===== src/rtl/fp_aligner.sv =====
// fp_aligner: pre-add alignment stage of the binary32 FP adder datapath.
//
// Takes two IEEE-754 single-precision operands, orders them by magnitude and
// right-shifts the smaller significand by the exponent difference. The
// results leave through a two-register valid/ready pipeline.
//
// Ports:
//   clk, rst        clock and synchronous active-high reset
//   in_valid/ready  input handshake for the operand pair in_a / in_b
//   out_valid/ready output handshake for the aligned result
//   out_mant_large  significand of the larger operand, hidden bit at [23]
//   out_mant_small  smaller significand shifted right by the exponent gap
//   out_exp         exponent of the larger operand (common exponent)
//   out_sign_large  sign of the larger operand
//   out_sign_small  sign of the smaller operand
//   out_eff_sub     operand signs differ
//   out_sticky      OR of every bit shifted out of the smaller significand
module fp_aligner (
    input  logic        clk,
    input  logic        rst,
    input  logic        in_valid,
    output logic        in_ready,
    input  logic [31:0] in_a,
    input  logic [31:0] in_b,
    output logic        out_valid,
    input  logic        out_ready,
    output logic [23:0] out_mant_large,
    output logic [23:0] out_mant_small,
    output logic [7:0]  out_exp,
    output logic        out_sign_large,
    output logic        out_sign_small,
    output logic        out_eff_sub,
    output logic        out_sticky
);

    logic [7:0]  exp_a;
    logic [7:0]  exp_b;
    logic [23:0] sig_a;
    logic [23:0] sig_b;
    logic        a_is_large;

    logic        s1_valid;
    logic [23:0] s1_sig_large;
    logic [23:0] s1_sig_small;
    logic [7:0]  s1_exp_large;
    logic [7:0]  s1_diff;
    logic        s1_sign_large;
    logic        s1_sign_small;
    logic        s1_eff_sub;

    logic        s1_advance;
    logic        s2_advance;

    logic        big_shift;
    logic [23:0] shift_mask;
    logic [23:0] shifted_small;
    logic        sticky_next;

    // Zero exponent flushes zeros and denormals to a zero significand;
    // Inf/NaN are treated as ordinary large values.
    assign exp_a = in_a[30:23];
    assign exp_b = in_b[30:23];
    assign sig_a = (exp_a == 8'd0) ? 24'd0 : {1'b1, in_a[22:0]};
    assign sig_b = (exp_b == 8'd0) ? 24'd0 : {1'b1, in_b[22:0]};

    // Exponent is the major key, significand the minor; a tie keeps A large.
    assign a_is_large = ({exp_a, sig_a} >= {exp_b, sig_b});

    assign s2_advance = !out_valid || out_ready;
    assign s1_advance = !s1_valid || s2_advance;
    assign in_ready   = s1_advance;

    // Any gap of 24 or more pushes the whole significand into the sticky
    // bit; below that the low five bits of the gap are the shift amount.
    assign big_shift     = (s1_diff >= 8'd24);
    assign shift_mask    = ~(24'hFF_FFFF << s1_diff[4:0]);
    assign shifted_small = big_shift ? 24'd0 : (s1_sig_small >> s1_diff[4:0]);
    assign sticky_next   = big_shift ? (|s1_sig_small)
                                     : (|(s1_sig_small & shift_mask));

    // Stage 1: order the operands and register the exponent gap.
    always_ff @(posedge clk) begin
        if (rst) begin
            s1_valid      <= 1'b0;
            s1_sig_large  <= 24'd0;
            s1_sig_small  <= 24'd0;
            s1_exp_large  <= 8'd0;
            s1_diff       <= 8'd0;
            s1_sign_large <= 1'b0;
            s1_sign_small <= 1'b0;
            s1_eff_sub    <= 1'b0;
        end else if (s1_advance) begin
            s1_valid <= in_valid;
            if (in_valid) begin
                s1_eff_sub <= in_a[31] ^ in_b[31];
                if (a_is_large) begin
                    s1_sig_large  <= sig_a;
                    s1_sig_small  <= sig_b;
                    s1_exp_large  <= exp_a;
                    s1_diff       <= exp_a - exp_b;
                    s1_sign_large <= in_a[31];
                    s1_sign_small <= in_b[31];
                end else begin
                    s1_sig_large  <= sig_b;
                    s1_sig_small  <= sig_a;
                    s1_exp_large  <= exp_b;
                    s1_diff       <= exp_b - exp_a;
                    s1_sign_large <= in_b[31];
                    s1_sign_small <= in_a[31];
                end
            end
        end
    end

    // Stage 2: perform the alignment shift; outputs hold while stalled.
    always_ff @(posedge clk) begin
        if (rst) begin
            out_valid      <= 1'b0;
            out_mant_large <= 24'd0;
            out_mant_small <= 24'd0;
            out_exp        <= 8'd0;
            out_sign_large <= 1'b0;
            out_sign_small <= 1'b0;
            out_eff_sub    <= 1'b0;
            out_sticky     <= 1'b0;
        end else if (s2_advance) begin
            out_valid <= s1_valid;
            if (s1_valid) begin
                out_mant_large <= s1_sig_large;
                out_mant_small <= shifted_small;
                out_exp        <= s1_exp_large;
                out_sign_large <= s1_sign_large;
                out_sign_small <= s1_sign_small;
                out_eff_sub    <= s1_eff_sub;
                out_sticky     <= sticky_next;
            end
        end
    end

endmodule


===== config.mk =====
export PLATFORM = asap7
export DESIGN_NAME = fp_aligner
export DESIGN_NICKNAME = d
export VERILOG_FILES = /design/src/rtl/fp_aligner.sv
export SDC_FILE = /design/constraint.sdc
export NUM_CORES = 1
export LEC_CHECK = 0
export BUFFER_PORTS_ARGS = -buffer_cell BUFx2_ASAP7_75t_R
export CORE_MARGIN = 2.5
export CORE_UTILIZATION = 24
export CORNER = BC
export DETAILED_ROUTE_END_ITERATION = 7
export HOLD_SLACK_MARGIN = 3.0
export MAX_ROUTING_LAYER = M5
export SLEW_MARGIN = 15
export SYNTH_ARGS = -nofsm -noshare
export SYNTH_HDL_FRONTEND = slang
export SYNTH_SLANG_ARGS = --single-unit

===== constraint.sdc =====
# times in ps, capacitances in fF
create_clock -name clk -period 470 [get_ports clk]
set_input_delay 94 -clock clk [delete_from_list [all_inputs] [get_ports clk]]
set_output_delay 94 -clock clk [all_outputs]
set_load 5 [all_outputs]

==> Word level (Yosys, flattened, before mapping) <==
Index checks and enable logic that the tools add are counted.
{ "totals": {"regBits": 129, "latchBits": 0, "mem_bits_rw": 0, "rom_bits": 0, "inputBits": 68, "out_inout_bits": 62, "wordCells": 45, "n_memories": 0} }
{ "op_classes": {"addsub": 2, "mul": 0, "n_div": 0, "magnitude_cmp": 2, "eq_ne": 0, "shift": 2, "n_mux": 10, "bitwise": 3, "reduce_logical": 10} }
{ "op_table": {"columns": ["op", "n"], "rows": [
  ["2-to-1 mux 24 bit", 5],
  ["OR reduction 24 bit", 2],
  ["greater-or-equal comparator 32 bit", 1],
  ["AND 24 bit", 1],
  ["inverter 24 bit", 1],
  ["left shift 24 x 5 -> 24 bit (first input constant)", 1],
  [">> shifter 24 x 5 -> 24 bit", 1],
  ["logical NOT 8 bit", 2],
  ["2-to-1 mux 8 bit", 2],
  ["subtractor 8 bit", 2],
  ["greater-or-equal comparator 8 x 5 -> 1 bit (second input constant)", 1],
  ["AND reduction 2 bit", 2],
  ["2-to-1 mux 1 bit", 3],
  ["logical NOT 1 bit", 2],
  ["logical OR 1 bit", 2],
  ["bitwise XOR 1 bit", 1]
]} }

==> Longest topological paths before layout <==
Gate-level depths: netlist (run 1).
{ "depth": {"depth_word": 5, "ltp_mapped": 14, "ltp_nobuf": 11} }

==> Least setup slack after synthesis (run 1) <==
OpenSTA, ideal clock, no wires.
{ "synth_path": {"path_kind": "input to register", "from": "input in_b[24]", "to": "register s1_sig_large[20]", "setup_time_ps": 15.1, "t_arrival_ps": 360.8, "required_time_ps": 454.9, "slack_ps": 94.1, "stages": 13, "n_path_buf": 4, "cell_sequence": "BUFx3 -> OR4x1 -> BUFx3 -> OR2x6 -> BUFx6f -> AO32x1 -> NAND3x1 -> NOR3x2 -> AND5x2 -> AOI22x1 -> BUFx2 -> AND5x1 -> AO211x2"} }
{ "synth_via": {"elab_chain_len": 4} }
{ "synth_rtl": {"columns": ["element", "line", "rtl"], "rows": [
  ["start, declared", "24", "input logic [31:0] in_b,"],
  ["logical NOT 8 bit", "64", "assign sig_b = (exp_b == 8'd0) ? 24'd0 : {1'b1, in_b[22:0]};"],
  ["2-to-1 mux 24 bit", "64", null],
  ["greater-or-equal comparator 32 bit", "67", "assign a_is_large = ({exp_a, sig_a} >= {exp_b, sig_b});"],
  ["2-to-1 mux 24 bit (*)", "96", "if (a_is_large) begin"],
  ["end signal, assigned", "97", "s1_sig_large <= sig_a;"],
  ["end signal, assigned", "104", "s1_sig_large <= sig_b;"],
  ["end, declared", "43", "logic [23:0] s1_sig_large;"]
]} }
Every way passes the cells marked *; elsewhere a longest branch is shown, timed or not.
A chain may end at the register's enable or synchronous reset.

==> Final worst setup path (run 1) <==
{ "layout_path": {"from": "input in_b[28]", "to": "register s1_sign_small"} }
{ "layout_via": {"elab_chain_len": 4} }
{ "layout_rtl": {"columns": ["element", "line", "rtl"], "rows": [
  ["logical NOT 8 bit", "64", null],
  ["2-to-1 mux 24 bit", "64", null],
  ["greater-or-equal comparator 32 bit (*)", "67", null],
  ["2-to-1 mux 1 bit (*)", "96", null],
  ["end signal, assigned", "102", "s1_sign_small <= in_b[31];"],
  ["end signal, assigned", "109", "s1_sign_small <= in_a[31];"],
  ["end, declared", "48", "logic s1_sign_small;"]
]} }
Marks and branches as above.

==> impl_metrics.csv, run 1 <==
group,metric,value,unit
route,dr_wl_m3,1720,µm
clock_network,clockBufferDepth,2,
clock_network,cts_max_level,4,
timing,rsz0062_at_grt,"false",
setup_path,cp.arrival,415,ps
synth,synth.distinct_cells,41,
synth,synth-main-ff-cell,"DFFHQNx1",
clock_network,cts_made_buffers,17,
synth,ys_async_sr_fraction,0,
synth,synthCells,1173,
synth,yosysSeqAreaShare,0.274,
clock_network,cts_hold_buf,0,
power_and_ir_drop,p_seq_frac,0.303,
power_and_ir_drop,p_per_area,10700,nW/µm²
layout,fin_cells,1421,
setup_path,worstSetupPathType,"primary input to flop",
synth,avgSynthCellArea,0.117,µm²
power_and_ir_drop,p_leak,104,nW
route,drt-m2-wl,1750,µm
timing,tns,0,ps
route,wl_per_cell,2.91,µm
timing,fin_crit_sh,0.791,
floorplanning,start_util,0.245,
synth,yosysWarnings,1,
outcome,status,"completed",
floorplanning,core,561,µm²
timing,skew,8.35,ps
power_and_ir_drop,comb_power_share,0.268,
placement,dpl.hpwl,3220,µm
clock_network,cts-root-buf,"BUFx8",
layout,syn2layout_area_growth,11.8,%
setup_path,reg2reg_depth,9,
clock_network,clock-sinks,129,
power_and_ir_drop,p_sw,0.456,mW
placement,place.gp.congestion,0.622,
route,dr.pass1.iters,5,
route,detail-route-antenna-nets,0,
grt,grt_max_degree,109,
floorplanning,ios,130,
floorplanning,die_area,836,µm²
setup_path,worstSetupStartpointType,"primary input",
route,totalWireLength,4130,µm
placement,port_buffers,129,
synth,netlist_area,137,µm²
route,drt_iter0_markers,387,
clock_network,cts_setup_buffers,0,
layout,finish.net_count,1304,
synth,synth_fp_nets,1243,
route,drt_drc_violations_left,0,
floorplanning,chipHeight,28.9,µm
clock_network,ctsResizeCount,0,
power_and_ir_drop,peakVddDrop,3.87,mV
power_and_ir_drop,p_int,1.18,mW
timing,finalSetupViolations,0,
hold_path,min_path_type,"flop to flop",
setup_path,required,513,ps
timing,slew_headroom,0.355,
route,dr_wl_m4,509,µm
timing,fmax,2690,MHz
grt,grt_pass1_wl,5970,µm
floorplanning,fp.dieW,28.9,µm
setup_path,endpoint_kind,"flop",
power_and_ir_drop,sw_frac_of_total,0.279,
timing,finalMaxSlewViolations,0,
timing,min_period,372,ps
run,cap_violations,0,
timing,worstMarginPinSlew,206,ps
route,via_count,11187,
layout,antennaDiodeCount,0,
timing,hold_viol,0,
floorplanning,num_rows,87,
route,top_layer,"M5",
placement,placed_cells,1389,
clock_network,cts_tree,"done",
grt,grt_pass1_vias,9724,
setup_path,cp_max_fo,25,
clock_network,clk_pin_slew,9,ps
clock_network,clk_latency,62,ps
layout,drive_gt1_frac,0.406,
synth,ys_ff_latch,129,
hold_path,holdPathStages,3,
grt,overflow,0,
route,via_per_inst,7.87,
grt,grt.total_usage,0.0751,
power_and_ir_drop,power.share.clock,0.428,
## state kept, by name (all words and copies together), names as in the netlist, 8 cells and up
register        cells
s1_sig_large       24
out_mant_small     24
out_mant_large     24
s1_sig_small       24
out_exp             8
s1_diff             8
s1_exp_large        8
## final timing paths
kind	from	to	slack, ps
hold / removal	out_mant_small[7]$_SDFFE_PP0P_	out_mant_small[7]$_SDFFE_PP0P_	49
hold reg to reg	out_mant_small[7]$_SDFFE_PP0P_	out_mant_small[7]$_SDFFE_PP0P_	49
setup / recovery	in_b[28]	s1_sign_small$_SDFFE_PP0P_	98
setup reg to reg	s1_diff[0]$_SDFFE_PP0P_	out_mant_small[5]$_SDFFE_PP0P_	142
## metal layers
| layer | vias to the layer above | global-route usage |
|---|---|---|
| M1 | 4272 | - |
| M2 | 6106 | 0.141 |
| M5 | 0 | 0.0184 |
| M7 | - | - |
| M3 | 724 | 0.0987 |
| M6 | 0 | - |
| M4 | 85 | 0.0255 |
## cells by family after synthesis
family,Yosys count,synth area share
buf+inv,244,0.109
compound gates,369,0.309
fa+ha+maj,19,0.0192
xor+xnor,28,0.0327
simple gates,384,0.256
flops,129,0.274
## power groups by stage
stage	clock network [mW]	registers (mW)	logic, mW
6_report	0.701	0.496	0.439
5_1_grt	0.722	0.498	0.458
4_1_cts	0.706	0.496	0.439
3_5_place_dp	0	0.507	0.438
3_3_place_gp	0	0.507	0.436
2_1_floorplan	0	0.496	0.377
## through the flow
step | util | area, µm² | power (mW) | hold WS (ps) | setup slack (ps)
2_1_floorplan | - | 137 | 0.873 | 45.4 | 94.1
3_3_place_gp | 0.259 | 145 | 0.943 | 48.6 | 47.6
3_5_place_dp | 0.259 | 145 | 0.945 | 48.2 | 45.8
4_1_cts | 0.274 | 153 | 1.64 | 48.8 | 107
5_1_grt | 0.274 | 153 | 1.68 | 51.1 | 97.2
6_report | 0.274 | 153 | 1.64 | 48.8 | 98.0
## cell type report
| type | instances | area [µm²] |
|---|---|---|
| clock buffer | 30 | 8.24 |
| clock inverter | 2 | 0.175 |
| fill | 2552 | 407 |
| inverter | 133 | 5.83 |
| multi-input combinational | 800 | 84.9 |
| sequential | 129 | 37.6 |
| tap | 174 | 5.07 |
| timing repair buffer | 153 | 11.7 |
## cell usage in the layout, fill, tap and decap left out, drive strengths merged, types with 3 or more instances in the layout
cell    instances
AND2           65
AND3           91
AND4           14
AND5           16
AO21           60
AO22           20
AO221          50
AO32           19
AOI21          12
BUF           183
DFFHQN        129
INV           135
MAJ            17
NAND2          75
NOR2           45
NOR3            3
OA21           98
OA211          79
OA31            3
OAI21          18
OAI22           4
OR2            21
OR3            45
OR4             7
XNOR2          16
XOR2           12
## worst max-delay path: stages
cell	delay [ps]
BUFx2	21
OR4x1	42
OR2x6	30
OA33x2	32
AO221x2	32
NOR3x2	14
AND5x2	27
AO22x2	36
BUFx3	36
OA21x2	24
AO221x1	15
## synth_stat cells, types with 7 or more instances
cell type / instances / area share
AND2x2: 64 / 0.041
AND3x1: 91 / 0.058
AND4x1: 14 / 0.010
AND5x1: 15 / 0.013
AO21x1: 60 / 0.038
AO221x1: 49 / 0.052
AO22x1: 19 / 0.018
AO32x1: 19 / 0.016
AOI21x1: 12 / 0.010
BUFx2: 86 / 0.046
BUFx3: 13 / 0.0083
BUFx6f: 10 / 0.011
DFFHQNx1: 129 / 0.27
INVx1: 133 / 0.042
MAJx2: 17 / 0.016
NAND2x1: 75 / 0.048
NOR2x1: 45 / 0.029
OA211x2: 79 / 0.067
OA21x2: 98 / 0.073
OAI21x1: 18 / 0.015
OR2x2: 20 / 0.013
OR3x1: 45 / 0.029
OR4x1: 7 / 0.0052
XNOR2x2: 16 / 0.019
XOR2x2: 12 / 0.014
Power figures use the tool's default switching activity.
==> run 2, diff against run 1 <==
Clock period 470 ps to 299 ps, I/O delays scaled along.
==> impl_metrics.csv, run 2 (synthesis gave the netlist of run 1 again) <==
group,metric,value,unit
route,totalWireLength,4090,µm
route,dr_wl_m3,1710,µm
timing,hold_viol,0,
floorplanning,start_util,0.245,
layout,fin_cells,1493,
route,via_per_inst,7.53,
route,dr_wl_m4,489,µm
floorplanning,ios,130,
grt,grt_pass1_vias,9914,
floorplanning,fp.dieW,28.9,µm
clock_network,cts_setup_buffers,0,
placement,placed_cells,1462,
power_and_ir_drop,comb_power_share,0.297,
layout,antennaDiodeCount,0,
power_and_ir_drop,p_seq_frac,0.319,
route,via_count,11249,
timing,finalSetupViolations,0,
power_and_ir_drop,power.share.clock,0.384,
placement,port_buffers,129,
setup_path,crit_top_cell,"AO221x1",
power_and_ir_drop,p_int,1.72,mW
route,wl_per_cell,2.74,µm
setup_path,worstSetupStartpointType,"primary input",
floorplanning,num_rows,87,
layout,finish.net_count,1377,
timing,worstMarginPinSlew,151,ps
clock_network,clk_pin_slew,9,ps
setup_path,required,349,ps
grt,overflow,0,
power_and_ir_drop,p_sw,0.722,mW
outcome,status,"completed",
layout,fillers,2556,
timing,fin_crit_sh,0.950,
setup_path,cp_max_fo,16,
route,drt-m2-wl,1730,µm
setup_path,cp_slowest_cell,"OR4x1",
floorplanning,chipHeight,28.9,µm
run,cap_violations,0,
route,detail-route-antenna-nets,0,
timing,fmax,3520,MHz
clock_network,ctsResizeCount,0,
layout,drive_gt1_frac,0.438,
setup_path,critPathTopFamily,"compound AO/OA/AOI/OAI gates",
setup_path,critPathMaxStageDelay,30,ps
route,dr.pass1.iters,4,
clock_network,cts_max_level,4,
timing,rsz0062_at_grt,"false",
placement,dpl.hpwl,3280,µm
clock_network,clk_latency,60,ps
hold_path,min_path_type,"primary input to flop",
power_and_ir_drop,p_leak,110,nW
layout,mostFrequentLayoutCell,"INVx1",
timing,slew_headroom,0.527,
layout,multiInputGateArea,84.9,µm²
grt,grt.total_usage,0.0749,
setup_path,cp.arrival,334,ps
floorplanning,core,561,µm²
clock_network,cts_made_buffers,17,
power_and_ir_drop,sw_frac_of_total,0.296,
clock_network,clockBufferDepth,2,
timing,skew,5.29,ps
power_and_ir_drop,p_per_area,15300,nW/µm²
route,drt_iter0_markers,342,
route,drt_drc_violations_left,0,
layout,register_area,37.6,µm²
setup_path,worstSetupPathType,"primary input to flop",
power_and_ir_drop,peakVddDrop,6.11,mV
clock_network,cts_hold_buf,0,
setup_path,endpoint_kind,"flop",
placement,place.gp.congestion,0.607,
grt,grt_max_degree,109,
layout,layout_common_cells,"132 x INVx1, 130 x BUFx2, 129 x DFFHQNx1, 98 x OA21x2, 91 x AND3x1",
timing,tns,0,ps
floorplanning,die_area,836,µm²
timing,min_period,284,ps
setup_path,crit_path_cell_trace,"BUFx2, OR4x1, OR2x2, BUFx6f, AND2x2, AO32x1, AO221x1, AO22x1, AO22x2, BUFx3, OA211x2, AO221x1",
clock_network,clock-sinks,129,
clock_network,cts_tree,"done",
timing,finalMaxSlewViolations,0,
clock_network,cts-root-buf,"BUFx8",
setup_path,critPathBufInv,3,
layout,syn2layout_area_growth,16.1,%
grt,grt_pass1_wl,5960,µm
run 2: cell count changes in the layout (fill, tap and decap cells not counted), sizes merged:
cell / delta
INV: +5
BUF: +67
run 2: routing by layer:
layer / part of all wire / vias to the layer above / track usage
M7: 0 / - / -
M6: 0 / 0 / -
M5: 0.040 / 0 / 0.0192
M4: 0.12 / 79 / 0.0249
M3: 0.42 / 680 / 0.0992
M2: 0.42 / 6073 / 0.140
M1: - / 4417 / -
run 2: per-stage QoR:
| step | worst slack, ps | area, µm² | total power [mW] | util | hold WS [ps] |
|---|---|---|---|---|---|
| floorplan | -35.3 | 138 | 1.38 | - | 45.4 |
| global placement | -40.2 | 152 | 1.51 | 0.272 | 49.0 |
| detailed placement | -42.7 | 152 | 1.52 | 0.272 | 48.7 |
| CTS | 22.7 | 160 | 2.45 | 0.284 | 17.0 |
| global route | 14.3 | 160 | 2.51 | 0.284 | 18.5 |
| finish | 14.9 | 160 | 2.44 | 0.284 | 20.6 |
run 2: area by class of cell:
type                    instances  area share
clock buffers                  24      0.0409
clock inverters                 7     0.00338
inverters                     133      0.0366
multi-input cells             800       0.532
flip-flops and latches        129       0.236
well taps                     174      0.0318
repair buffers                226       0.119
run 2: worst register-to-register path: stages (launching register included):
cell and delay, ps:
DFFHQNx1 47, INVx1 47, AOI21x1 28, AOI21x1 19
NOR3x1 16, OR3x1 25, AO21x1 17, AO32x1 21
AO22x1 18, AND2x2 14
run 2: final timing paths:
| kind | cells after the start | startpoint | to | slack [ps] |
|---|---|---|---|---|
| worst max-delay path | 12 | in_a[25] | s1_diff[3]$_SDFFE_PP0P_ | 15 |
| worst min-delay path | 3 | in_valid | s1_valid$_SDFFE_PP0P_ | 21 |
| worst min register to register | 3 | out_mant_small[7]$_SDFFE_PP0P_ | out_mant_small[7]$_SDFFE_PP0P_ | 49 |
| worst max register to register | 9 | s1_diff[1]$_SDFFE_PP0P_ | out_mant_small[0]$_SDFFE_PP0P_ | 41 |
run 2: power by group through the flow:
stage,sequential (mW),clock (mW),combinational [mW]
floorplan,0.780,0,0.596
global placement,0.794,0,0.720
detailed placement,0.794,0,0.724
global route,0.780,0.971,0.755
finish,0.778,0.938,0.724
CTS,0.778,0.947,0.725
==> run 3, diff against run 2 <==
--- a/config.mk
+++ b/config.mk
@@ -7,4 +7,6 @@
 export LEC_CHECK = 0
 export BUFFER_PORTS_ARGS = -buffer_cell BUFx2_ASAP7_75t_R
+export CELL_PAD_IN_SITES_DETAIL_PLACEMENT = 0
+export CELL_PAD_IN_SITES_GLOBAL_PLACEMENT = 1
 export CORE_MARGIN = 2.5
 export CORE_UTILIZATION = 24
@@ -13,4 +15,5 @@
 export HOLD_SLACK_MARGIN = 3.0
 export MAX_ROUTING_LAYER = M5
+export PLACE_DENSITY_LB_ADDON = 0.1
 export SLEW_MARGIN = 15
 export SYNTH_ARGS = -nofsm -noshare
==> constraint.sdc (replaced) <==
# times in ps, capacitances in fF
create_clock -name clk -period 299 [get_ports clk]
set_input_delay 44.85 -clock clk [delete_from_list [all_inputs] [get_ports clk]]
set_output_delay 44.85 -clock clk [all_outputs]
set_load 5 [all_outputs]
==> impl_metrics.csv, run 3 (synthesis gave the netlist of run 1 again) <==
group,metric,value,unit
placement,placed_cell_area,153,µm²
layout,fin_cells,1503,
setup_path,worstSetupPathType,"primary input to flop",
layout,layout_common_cells,"132 x INVx1, 131 x BUFx2, 129 x DFFHQNx1, 98 x OA21x2, 91 x AND3x1",
grt,grt_pass1_vias,10201,
timing,min_period,271,ps
power_and_ir_drop,p_seq_frac,0.302,
grt,grt_pass1_wl,6730,µm
route,dr.pass1.iters,4,
clock_network,cts_max_level,4,
floorplanning,core,561,µm²
timing,finalSetupViolations,0,
clock_network,cts_tree,"done",
layout,final_cell_area,162,µm²
placement,place.gp.congestion,0.591,
power_and_ir_drop,p_leak,112,nW
grt,grt.total_usage,0.0867,
route,top_layer,"M5",
grt,overflow,0,
clock_network,clockBufferDepth,2,
layout,multiInputGateArea,84.9,µm²
layout,postLayoutCoreUtil,0.289,
timing,hold_slack,7.12,ps
route,detail-route-antenna-nets,0,
power_and_ir_drop,power,2.58,mW
setup_path,endpoint_kind,"flop",
route,dr_wl_m4,304,µm
floorplanning,fp.dieW,28.9,µm
run,cap_violations,0,
layout,antennaDiodeCount,0,
hold_path,min_to,"s1_sig_large[20]$_SDFFE_PP0P_",
layout,mostFrequentLayoutCell,"INVx1",
floorplanning,start_util,0.245,
floorplanning,ios,130,
setup_path,crit-reg2reg-launch,"s1_diff[1]$_SDFFE_PP0P_",
route,drt-m2-wl,2360,µm
clock_network,cts_made_buffers,17,
route,drt_drc_violations_left,0,
setup_path,reg2reg_depth,10,
timing,skew,7.69,ps
setup_path,worstSetupStartpointType,"primary input",
setup_path,crit_path_cell_trace,"BUFx2, OR4x1, BUFx3, BUFx6f, OAI22x1, AO32x1, NAND3x1, NOR3x2, AND5x2, AO22x2, BUFx6f, OA21x2, AO221x1",
clock_network,clk_latency,62,ps
setup_path,critPathMaxStageDelay,34,ps
layout,syn2layout_area_growth,17.8,%
layout,finish.net_count,1386,
timing,finalMaxSlewViolations,0,
layout,drive_gt1_frac,0.442,
route,via_per_inst,7.56,
power_and_ir_drop,sw_frac_of_total,0.305,
clock_network,clock-sinks,129,
power_and_ir_drop,p_per_area,16000,nW/µm²
placement,dpl.hpwl,3720,µm
setup_path,required,346,ps
route,drt_iter0_markers,336,
floorplanning,num_rows,87,
timing,fmax,3680,MHz
outcome,status,"completed",
layout,fillers,2706,
power_and_ir_drop,power.share.clock,0.409,
power_and_ir_drop,peakVddDrop,6.15,mV
timing,fin_crit_sh,0.908,
route,dr_wl_m3,2010,µm
hold_path,min_path_type,"primary input to flop",
hold_path,hold_path.startpoint,"in_a[20]",
layout,register_area,37.6,µm²
timing,worstMarginPinSlew,223,ps
timing,rsz0062_at_grt,"false",
power_and_ir_drop,p_int,1.79,mW
setup_path,cp_slowest_cell,"OR4x1",
setup_path,r2r-end,"out_mant_small[1]$_SDFFE_PP0P_",
timing,hold_viol,0,
grt,grt_max_degree,63,
floorplanning,chipHeight,28.9,µm
clock_network,cts-root-buf,"BUFx8",
route,wl_per_cell,3.18,µm
route,totalWireLength,4780,µm
route,via_count,11359,
setup_path,cp_max_fo,20,
placement,placed_cells,1470,
floorplanning,die_area,836,µm²
clock_network,cts_setup_buffers,0,
placement,port_buffers,129,
timing,slew_headroom,0.303,
setup_path,crit_top_cell,"BUFx6f",
setup_path,cp.arrival,318,ps
setup_path,r2r_setup_slack,42,ps
hold_path,holdPathStages,2,
power_and_ir_drop,comb_power_share,0.289,
clock_network,clk_pin_slew,10,ps
power_and_ir_drop,p_sw,0.789,mW
==> run 3: cell types whose count changed in the layout (fill, tap and decap cells not counted), sizes merged <==
cell and change:
CKINVDC +2, INV +1, BUF +7
==> run 3: power by group through the flow <==
stage / combinational, mW / sequential, mW / clock [mW]
2_1_floorplan: 0.596 / 0.780 / 0
3_3_place_gp: 0.751 / 0.799 / 0
3_5_place_dp: 0.749 / 0.799 / 0
4_1_cts: 0.750 / 0.781 / 1.07
5_1_grt: 0.780 / 0.783 / 1.10
6_report: 0.746 / 0.780 / 1.06
==> run 3: repair_timing <==
item	in CTS	in global routing
resized for setup	0	0
hold buffers	1	0
endpoints found under the hold margin	1	0
==> run 3: how the worst max path moves through the flow <==
stage / slack, ps / cells after the start / to / start
floorplan: -20 / 12 / s1_sig_large[20]$_SDFFE_PP0P_ / in_b[28]
global placement: -28 / 13 / s1_diff[3]$_SDFFE_PP0P_ / in_b[28]
detailed placement: -29 / 13 / s1_diff[3]$_SDFFE_PP0P_ / in_b[28]
CTS: 34 / 13 / s1_diff[3]$_SDFFE_PP0P_ / in_b[28]
global route: 23 / 13 / s1_sig_small[11]$_SDFFE_PP0P_ / in_b[28]
finish: 28 / 13 / s1_exp_large[6]$_SDFFE_PP0P_ / in_b[28]
==> run 3: worst max-delay path: cells and delay by family <==
| family | cells | cell delay (ps) |
|---|---|---|
| AO/OA/AOI/OAI | 5 | 96 |
| AND/OR/NAND/NOR | 4 | 86 |
| buffers and inverters | 4 | 76 |
==> run 3: per-layer routing <==
metal	track usage	vias to the layer above
M7	-	-
M6	-	0
M5	0.0147	0
M4	0.0191	70
M3	0.117	426
M2	0.174	6426
M1	-	4437
==> run 3: cell type report <==
cell class                      count  area share
Tap cell                          174      0.0314
Sequential cell                   129       0.232
Inverter                          133      0.0360
Clock buffer                       22      0.0428
Clock inverter                     10     0.00865
Timing Repair Buffer              235       0.124
Multi-Input combinational cell    800       0.524
==> run 3: stage by stage <==
step / setup TNS [ps] / setup slack, ps
finish: 0 / 27.6
global route: 0 / 23.5
CTS: 0 / 33.8
detailed placement: -1458 / -29.1
global placement: -1436 / -28.3
floorplan: -1042 / -20.3
